<file path="src/rtl/switch_event_pkg.sv">
// Shared types and helpers for the switch event arbiter and other round-robin blocks.
// Latency: none (declarations and a pure combinational function only).
// Backpressure: not applicable.
package switch_event_pkg;

    localparam int MAX_SWITCHES = 16;

    typedef enum logic {
        ST_IDLE  = 1'b0,
        ST_OFFER = 1'b1
    } arb_state_t;

    // Returns the first set bit of 'pending' scanning last+1, last+2, ... with
    // wrap at num-1 -> 0. Offsets are visited from farthest to nearest so the
    // nearest pending index is the one left in 'idx'. When nothing is pending
    // the result is 'last' and the caller must qualify it with |pending.
    function automatic logic [3:0] rr_next(
        input logic [MAX_SWITCHES-1:0] pending,
        input logic [3:0]              last,
        input int                      num
    );
        logic [3:0] idx;
        int         k;
        idx = last;
        for (int off = MAX_SWITCHES; off >= 1; off--) begin
            k = (int'(last) + off) % num;
            if ((off <= num) && pending[k]) begin
                idx = 4'(k);
            end
        end
        return idx;
    endfunction

endpackage

</file>
<file path="src/rtl/switch_event_arbiter_rr_pick.sv">
// Round-robin selector: picks the first pending index after 'last', wrapping around.
// Latency: purely combinational, zero cycles.
// Backpressure: none; the caller decides when the pick is consumed.
//
// Ports:
//   pending - request mask, one bit per switch
//   last    - most recently granted index
//   found   - at least one request is pending
//   index   - selected index (equals 'last' when found = 0)
module rr_pick
    import switch_event_pkg::*;
#(
    parameter  int N  = 4,
    localparam int IW = $clog2(N)
) (
    input  logic [N-1:0]  pending,
    input  logic [IW-1:0] last,
    output logic          found,
    output logic [IW-1:0] index
);

    logic [MAX_SWITCHES-1:0] pend_ext;
    logic [3:0]              last_ext;
    logic [3:0]              pick;

    always_comb begin
        pend_ext         = '0;
        pend_ext[N-1:0]  = pending;
        last_ext         = 4'(last);
        pick             = rr_next(pend_ext, last_ext, N);
        found            = |pending;
        index            = IW'(pick);
    end

endmodule

</file>
<file path="src/rtl/switch_event_arbiter.sv">
// Collects switch edge events, holds them pending and offers them one at a time, round-robin.
// Latency: edge on i_Switch -> pending bit next clock -> o_Valid one clock later when idle.
// Backpressure: o_Valid/index held while i_Ready=0; further edges stay pending, repeats merge and set o_Overflow.
//
// Ports:
//   i_Clk, i_Rst      - clock, synchronous active-high reset
//   i_Switch          - debounced switch levels, synchronous to i_Clk
//   i_Ready           - consumer accepts the presented event
//   o_Valid, o_Index  - event presented and its switch number
//   o_Rising          - 1 = press, 0 = release
//   o_Overflow        - sticky: an edge merged into an already pending event
//
// Optional feature macro: SWITCH_RELEASE_EVENTS_EN
//   defined   - falling edges become release events (o_Rising = 0)
//   undefined - falling edges are ignored and o_Rising is tied to 1
module switch_event_arbiter #(
    parameter  int NUM_SWITCHES = 4,
    localparam int IDX_W        = $clog2(NUM_SWITCHES)
) (
    input  logic                    i_Clk,
    input  logic                    i_Rst,
    input  logic [NUM_SWITCHES-1:0] i_Switch,
    input  logic                    i_Ready,
    output logic                    o_Valid,
    output logic [IDX_W-1:0]        o_Index,
    output logic                    o_Rising,
    output logic                    o_Overflow
);
    import switch_event_pkg::*;

    arb_state_t              state_q, state_d;
    logic [NUM_SWITCHES-1:0] prev_q, prev_d;
    logic [NUM_SWITCHES-1:0] pend_rise_q, pend_rise_d;
    logic [IDX_W-1:0]        last_q, last_d;   // most recently granted index
    logic [IDX_W-1:0]        index_q, index_d;
    logic                    overflow_q, overflow_d;

    logic [NUM_SWITCHES-1:0] rise_evt;
    logic [NUM_SWITCHES-1:0] clr_rise;
    logic [NUM_SWITCHES-1:0] pend_any;
    logic                    slot_free;
    logic                    grant;
    logic                    found;
    logic [IDX_W-1:0]        pick;

`ifdef SWITCH_RELEASE_EVENTS_EN
    logic [NUM_SWITCHES-1:0] pend_fall_q, pend_fall_d;
    logic [NUM_SWITCHES-1:0] fall_evt;
    logic [NUM_SWITCHES-1:0] clr_fall;
    logic                    rising_q, rising_d;

    assign pend_any = pend_rise_q | pend_fall_q;
`else
    assign pend_any = pend_rise_q;
`endif

    // Rise and fall masks are merged before selection, so one picker suffices.
    rr_pick #(
        .N (NUM_SWITCHES)
    ) u_rr_pick (
        .pending (pend_any),
        .last    (last_q),
        .found   (found),
        .index   (pick)
    );

    always_comb begin
        prev_d     = i_Switch;
        rise_evt   = i_Switch & ~prev_q;
        state_d    = state_q;
        last_d     = last_q;
        index_d    = index_q;
        overflow_d = overflow_q;
        clr_rise   = '0;

        // The output register can take a new event when nothing is presented
        // or the presented one is being accepted this cycle.
        slot_free = (state_q == ST_IDLE) || i_Ready;
        grant     = slot_free && found;

        if (grant) begin
            index_d = pick;
            last_d  = pick;
            state_d = ST_OFFER;
        end else if ((state_q == ST_OFFER) && i_Ready) begin
            state_d = ST_IDLE;
        end

`ifdef SWITCH_RELEASE_EVENTS_EN
        fall_evt = ~i_Switch & prev_q;
        clr_fall = '0;
        rising_d = rising_q;
        if (grant) begin
            // A pending press is always served before a pending release.
            if (pend_rise_q[pick]) begin
                clr_rise[pick] = 1'b1;
                rising_d       = 1'b1;
            end else begin
                clr_fall[pick] = 1'b1;
                rising_d       = 1'b0;
            end
        end
        // A new edge beats the grant's clear: the granted event is the old one.
        pend_fall_d = (pend_fall_q & ~clr_fall) | fall_evt;
        if (|(fall_evt & pend_fall_q & ~clr_fall)) begin
            overflow_d = 1'b1;
        end
`else
        if (grant) begin
            clr_rise[pick] = 1'b1;
        end
`endif

        pend_rise_d = (pend_rise_q & ~clr_rise) | rise_evt;
        if (|(rise_evt & pend_rise_q & ~clr_rise)) begin
            overflow_d = 1'b1;
        end
    end

    always_ff @(posedge i_Clk) begin
        if (i_Rst) begin
            // Levels present during reset are absorbed and never reported.
            prev_q      <= i_Switch;
            pend_rise_q <= '0;
            last_q      <= IDX_W'(NUM_SWITCHES - 1);
            state_q     <= ST_IDLE;
            index_q     <= '0;
            overflow_q  <= 1'b0;
        end else begin
            prev_q      <= prev_d;
            pend_rise_q <= pend_rise_d;
            last_q      <= last_d;
            state_q     <= state_d;
            index_q     <= index_d;
            overflow_q  <= overflow_d;
        end
    end

`ifdef SWITCH_RELEASE_EVENTS_EN
    always_ff @(posedge i_Clk) begin
        if (i_Rst) begin
            pend_fall_q <= '0;
            rising_q    <= 1'b1;
        end else begin
            pend_fall_q <= pend_fall_d;
            rising_q    <= rising_d;
        end
    end

    assign o_Rising = rising_q;
`else
    assign o_Rising = 1'b1;
`endif

    assign o_Valid    = (state_q == ST_OFFER);
    assign o_Index    = index_q;
    assign o_Overflow = overflow_q;

endmodule

</file>
<file path="config.mk">
export PLATFORM = asap7
export DESIGN_NAME = switch_event_arbiter
export DESIGN_NICKNAME = d
export VERILOG_FILES = /design/src/rtl/switch_event_pkg.sv /design/src/rtl/switch_event_arbiter_rr_pick.sv /design/src/rtl/switch_event_arbiter.sv
export SDC_FILE = /design/constraint.sdc
export NUM_CORES = 1
export LEC_CHECK = 0
export ABC_AREA = 1
export BUFFER_PORTS_ARGS = -buffer_cell BUFx2_ASAP7_75t_R
export CAP_MARGIN = 15
export CORE_UTILIZATION = 51
export CORNER = TC
export CTS_CLUSTER_DIAMETER = 20
export DETAILED_ROUTE_END_ITERATION = 12
export GPL_ROUTABILITY_DRIVEN = 0
export HOLD_SLACK_MARGIN = 6.0
export PLACE_DENSITY = 0.8
export REMOVE_ABC_BUFFERS = 1
export SLEW_MARGIN = 15
export SYNTH_ARGS = -nofsm -noshare
export SYNTH_HDL_FRONTEND = slang
export SYNTH_SLANG_ARGS = --single-unit
export TNS_END_PERCENT = 1
</file>
<file path="constraint.sdc">
# times in ps, capacitances in fF
create_clock -name i_Clk -period 295 [get_ports i_Clk]
set_clock_uncertainty 10 [all_clocks]
set_input_delay 59 -clock i_Clk [delete_from_list [all_inputs] [get_ports i_Clk]]
set_output_delay 59 -clock i_Clk [all_outputs]
set_load 1 [all_outputs]
</file>
# Word level (Yosys, flattened, before mapping)
# Index checks and enable logic that the tools add are counted.
[totals]
latchBits = 0
ram_bits = 0
regBits = 14
romBits = 0
word_cells = 60
memories = 0
[classes]
n_reduce_logical = 11
n_mux = 21
add_sub_neg = 4
bitwise = 12
magnitude_cmp = 6
n_mul = 0
n_eq_ne = 0
n_div = 0
shift = 0
[op_table]
columns = ["cell", "count"]
rows = [
  ["less-than comparator 3 x 6 -> 1 bit, second input constant", 4],
  ["AND 4 bit", 4],
  ["binary-select mux 1 bit (select 3 bit)", 4],
  ["two-way mux 1 bit", 11],
  ["two-way mux 2 bit", 4],
  ["NOT 4 bit", 2],
  ["OR reduction 2 bit", 4],
  ["OR reduction 4 bit", 2],
  ["adder 2 x 1 -> 2 bit, second input constant", 2],
  ["adder 2 bit, second input constant", 2],
  ["AND 1 bit, first input constant", 4],
  ["two-way mux 4 bit", 1],
  ["bitwise OR 4 bit", 1],
  ["logical AND 1 bit", 3],
  ["less-than comparator 2 x 3 -> 1 bit, second input constant", 1],
  ["demux 1 bit (select 2 bit)", 1],
  [">= comparator 2 x 1 -> 1 bit, second input constant", 1],
  ["nonzero test 2 bit", 1],
  ["logical OR 1 bit", 1],
  ["NOT 1 bit", 1],
]

# Depth between registers and ports, before layout
[depth]
ltp_word = 18
mapped_depth = 11
depth_no_buf = 11

# Hierarchy
# Synthesis repeated with hierarchy kept, for this count alone.
[unflattened]
cells_unflattened = 102
hier_area_um2 = 12.189
[modules_own_cells]
columns = ["mod", "cells_each", "area_each_um2", "instances", "seq_area_each_um2"]
rows = [
  ["switch_event_arbiter", 73, 9.010, 1, 4.082],
  ["rr_pick", 29, 3.178, 1, 0.000],
]

# Least setup slack after synthesis
# OpenSTA, ideal clock, no wires.
[synth_path]
kind = "reg-to-reg"
from = "register last_q[0]"
to = "register overflow_q, in the netlist o_Overflow"
path_slack_ps = -15.5
t_arrival_ps = 279.3
stages_incl_launch_ff = 12
n_path_buf = 0
setup_ps = 21.2
period_less_slack_ps = 310.5
cell_sequence = "DFFHQNx1 -> INVx2 -> NOR2x1 -> NOR2x2 -> NOR2x2 -> NOR2x2 -> OAI21x1 -> NOR2x1 -> NOR3x1 -> AOI21x1 -> NOR2x1 -> AOI21x1"
[synth_via]
elab_chain_len = 18
[synth_lines]
columns = ["element", "line_no", "rtl"]
rows = [
  ["start, declared", "switch_event_arbiter.sv:34", "logic [IDX_W-1:0] last_q, last_d;"],
  ["start signal, assigned", "switch_event_arbiter.sv:125", "last_q <= IDX_W'(NUM_SWITCHES - 1);"],
  ["start signal, assigned", "switch_event_arbiter.sv:132", "last_q <= last_d;"],
  ["adder 2 x 1 -> 2 bit", "switch_event_pkg.sv:26", "k = (int'(last) + off) % num;"],
  ["OR reduction 2 bit (no source line)", "--", ""],
  ["AND 1 bit (no source line)", "--", ""],
  ["binary-select mux 1 bit (select 3 bit)", "switch_event_pkg.sv:27", "if ((off <= num) && pending[k]) begin"],
  ["two-way mux 1 bit (not written as such) (2 in a row)", "switch_event_pkg.sv:27", ""],
  ["two-way mux 2 bit (3 in a row)", "switch_event_pkg.sv:27", ""],
  ["two-way mux 2 bit *", "switch_event_pkg.sv:27", ""],
  ["less-than comparator 2 x 3 -> 1 bit (not written as such) / >= comparator 2 x 1 -> 1 bit (equally long branches)", "switch_event_arbiter.sv:110", "clr_rise[pick] = 1'b1;"],
  ["logical AND 1 bit (not written as such)", "switch_event_arbiter.sv:110", ""],
  ["two-way mux 1 bit (not written as such)", "switch_event_arbiter.sv:110", ""],
  ["demux 1 bit (select 2 bit) *", "switch_event_arbiter.sv:110", ""],
  ["two-way mux 4 bit *", "switch_event_arbiter.sv:109", "if (grant) begin"],
  ["NOT 4 bit *", "switch_event_arbiter.sv:115", "if (|(rise_evt & pend_rise_q & ~clr_rise)) begin"],
  ["AND 4 bit *", "switch_event_arbiter.sv:115", ""],
  ["OR reduction 4 bit *", "switch_event_arbiter.sv:115", ""],
  ["end signal, assigned", "switch_event_arbiter.sv:135", "overflow_q <= overflow_d;"],
  ["end, declared", "switch_event_arbiter.sv:36", "logic overflow_q, overflow_d;"],
]
# Mark *: on every way between the ends. The rest lies on a longest branch, timed or not. The select of a mux whose other input is x is not followed.
# A chain may end at the register's enable or synchronous reset.

# Worst setup path after layout
# Same ends and word-level chain as after synthesis.

==> key figures <==
Flow run
  – Max cap viols: 0

Clock network
  – TritonCTS clock tree: built
  – Clk buf depth: 2
  – Clock Sinks: 14
  – Root Buffer: BUFx2
  – H-tree levels: 1
  – Clock latency on the worst-skew pair: 43 ps
  – Total CTS buffers: 3
  – Worst-path clk slew: 27 ps

Floorplanning
  – FP Rows: 18
  – Die area: 50.5 sq um
  – Die Y: 7.11 microns
  – Starting Density: 53.9%
  – Core box area: 24.7 sq um
  – Die width: 7.11 microns
  – I/O pin total: 12

Critical path
  – Worst Path Required: 315 ps
  – CP peak stage delay: 67 ps
  – RR Startpoint: last_q[0]
  – WP data arrival: 321 ps
  – Endpoint type of the worst setup path: flop
  – CP Class: reg -> reg
  – CP Buf/Inv Count: 1
  – Crit path max-delay family: simple AND/OR/NAND/NOR gates
  – Critical Path Source Type: flop
  – FF-to-FF End: o_Overflow
  – R2r worst-path depth: 10
  – Slowest CP cell: DFFHQNx1
  – Crit path max fanout: 5
  – R2R setup slack: -6 ps
  – Crit-path cells: BUFx6f, XOR2x2, NOR2x2, NOR2x2, OAI21x1, NOR2x1, NOR3x1, AOI21x1, NOR2x1, AOI21x1

Synth
  – Synth Instances: 112
  – Syn Std Cell Area: 13.3 sq um
  – Cell variety after synth: 21
  – Cell taking the most area after synthesis: DFFHQNx1
  – Top_reg_cell synth: DFFHQNx1
  – Register area share after synthesis: 30.7%
  – Synthesis Warnings: 1
  – Post-synth top area share: 30.7%
  – Post-synthesis register bit count: 14
  – Async S/R FF share, synth: 0%
  – Area contributors post-synth: DFFHQNx1 31%, AOI21x1 13%, NAND2x1 12%, NOR2x1 11%, OAI21x1 6.1%
  – Avg Synthesized Cell Area: 0.119 sq um

Global routing
  – Vias in the first global route: 1031
  – Pin count of the biggest net entering global routing: 9
  – Overflow after GRT: 0
  – First-pass GRT wire length: 414 microns
  – Total GRT Usage: 6.44%

Route
  – Wirelength per Cell: 1.22 microns
  – M3 wire len: 118 microns
  – Vias: 991
  – Routed M2 length: 80 microns
  – Drt pass-1 iters: 2
  – Initial DRC count: 5
  – Antenna Violating Nets Remaining: 0
  – Vias per cell: 5.33
  – Drt drc: 0
  – Post-Route WL: 227 microns
  – M4 WL: 18 microns

Placement
  – Post-Place Cells: 172
  – Dpl ws: -10.9 ps
  – IO Port Bufs: 10
  – Post-DP HPWL: 190 microns

Power and ir drop
  – Static leakage: 15.1 nW
  – PD cells: 17700 nW/um^2
  – Peak supply drop: 0.00726 V

Worst hold path
  – End of the worst hold path: prev_q[3]
  – Hold Crit Start: i_Switch[3]
  – HP Class: in -> reg
  – Worst Hold Path Cells: 2

Finish
  – Total Nets Final: 158
  – Area Growth Syn to Fin: 32.3%
  – N_diodes: 0
  – Fin cells: 186
  – Layout cell share with drive strength beyond 1: 38.0%

Outcome
  – Status: finished, violations left
  – Violated checks: setup timing

STA
  – Slew Limit Headroom: 81.3%
  – RSZ-0062 raised after global routing: true
  – Slew @ Worst Pin: 59.7 ps
  – Achievable clock frequency: 3320 MHz
  – Hold_ws: 22.9 ps
  – # setup viols final: 3
  – Period minus WS final: 301 ps
  – Fin. Hold Viols: 0
  – Final max-slew violation count: 0
  – Setup ws final: -6.04 ps
  – Post-route clock period utilization: 102%
## cell usage in the layout (no fill, tap or decap), types with 2 or more instances in the layout
| master | instances |
|---|---|
| OAI21x1 | 7 |
| AND2x2 | 2 |
| OR3x1 | 2 |
| BUFx3 | 19 |
| OR2x2 | 3 |
| NOR2x1 | 15 |
| NOR2x2 | 4 |
| AOI21x1 | 15 |
| BUFx6f | 4 |
| AO21x1 | 5 |
| OA21x2 | 3 |
| DFFHQNx1 | 14 |
| INVx1 | 14 |
| BUFx2 | 17 |
| NAND2x1 | 18 |
## sequential cells by signal, indices dropped and copies added (netlist names)
| register | flops |
|---|---|
| pend_any | 4 |
| prev_q | 4 |
| last_q | 2 |
| o_Index | 2 |
| o_Overflow | 1 |
| o_Valid | 1 |
## cell families (layout without fill, tap and decap cells)
| group | count (synthesis) | count (layout) | synth area share [%] |
|---|---|---|---|
| AO/OA/AOI/OAI | 31 | 31 | 25.8 |
| other | 1 | 1 | 0.329 |
| buffers and inverters | 18 | 56 | 8.11 |
| AND/OR/NAND/NOR | 46 | 46 | 32.7 |
| flip-flops | 14 | 14 | 30.7 |
| XOR/XNOR | 2 | 2 | 2.41 |
## synthesized netlist by cell type, types with 2 or more instances
library cell	n
OR2x2	3
AO21x1	5
NAND2x1	18
INVx1	14
BUFx2	2
DFFHQNx1	14
OR3x1	2
AOI21x1	15
OA21x2	3
AND2x2	2
OAI21x1	7
NOR2x1	16
NOR2x2	3
## report_power, final
group / internal, mW / leakage [nW] / switching (mW) / total, mW
clock: 0.0166 / 0.341 / 0.0185 / 0.0351
sequential: 0.0695 / 3.18 / 0.00834 / 0.0778
combinational: 0.0915 / 11.6 / 0.106 / 0.198
total: 0.178 / 15.1 / 0.133 / 0.311
## per-layer routing
layer  global-route usage [%]  vias up  share of wire [%]
M2                       12.6      509                 35
M7                          0        -                  0
M5                       3.33        0                4.4
M3                       13.9       42                 52
M6                          0        0                  0
M1                          -      427                  -
M4                       1.42       13                7.9
## stage by stage
step / setup TNS (ps) / util, % / instance area [sq um] / power, mW
detailed placement: -27.6 / 66.0 / 16.3 / 0.260
CTS: -16.5 / 68.9 / 17.0 / 0.300
global route: -51.5 / 71.3 / 17.6 / 0.323
finish: -10.9 / 71.3 / 17.6 / 0.311
floorplan: -395 / - / 12.9 / 0.204
global placement: -3.54 / 66.0 / 16.3 / 0.257
## worst max-delay path by stage
stage	startpoint	to	slack, ps	cells past startpoint
2_1_floorplan	last_q[0]	o_Overflow	-61	11
3_3_place_gp	last_q[0]	o_Overflow	-3	10
3_5_place_dp	last_q[0]	o_Overflow	-11	10
4_1_cts	last_q[0]	o_Overflow	-7	10
5_1_grt	last_q[0]	o_Overflow	-15	10
6_report	last_q[0]	o_Overflow	-6	10
## timing repair
| action | in CTS | in global routing |
|---|---|---|
| setup buffers | 2 | 3 |
| hold endpoints to repair | 1 | 3 |
| cloned | 1 | 0 |
| hold buffers | 1 | 3 |
| pin swaps | 9 | 10 |
| endpoints found under the setup margin | 4 | 5 |
| gates resized for setup | 2 | 1 |
## layout make-up
type / instances / area (sq um)
tie: 1 / 0.0437
fill: 139 / 7.07
clock buffer: 4 / 0.335
sequential: 14 / 4.08
timing repair buffer: 37 / 3.27
inverter: 15 / 0.671
tap: 36 / 1.05
multi-input combinational: 79 / 8.15
(Power assumes the default switching activity.)
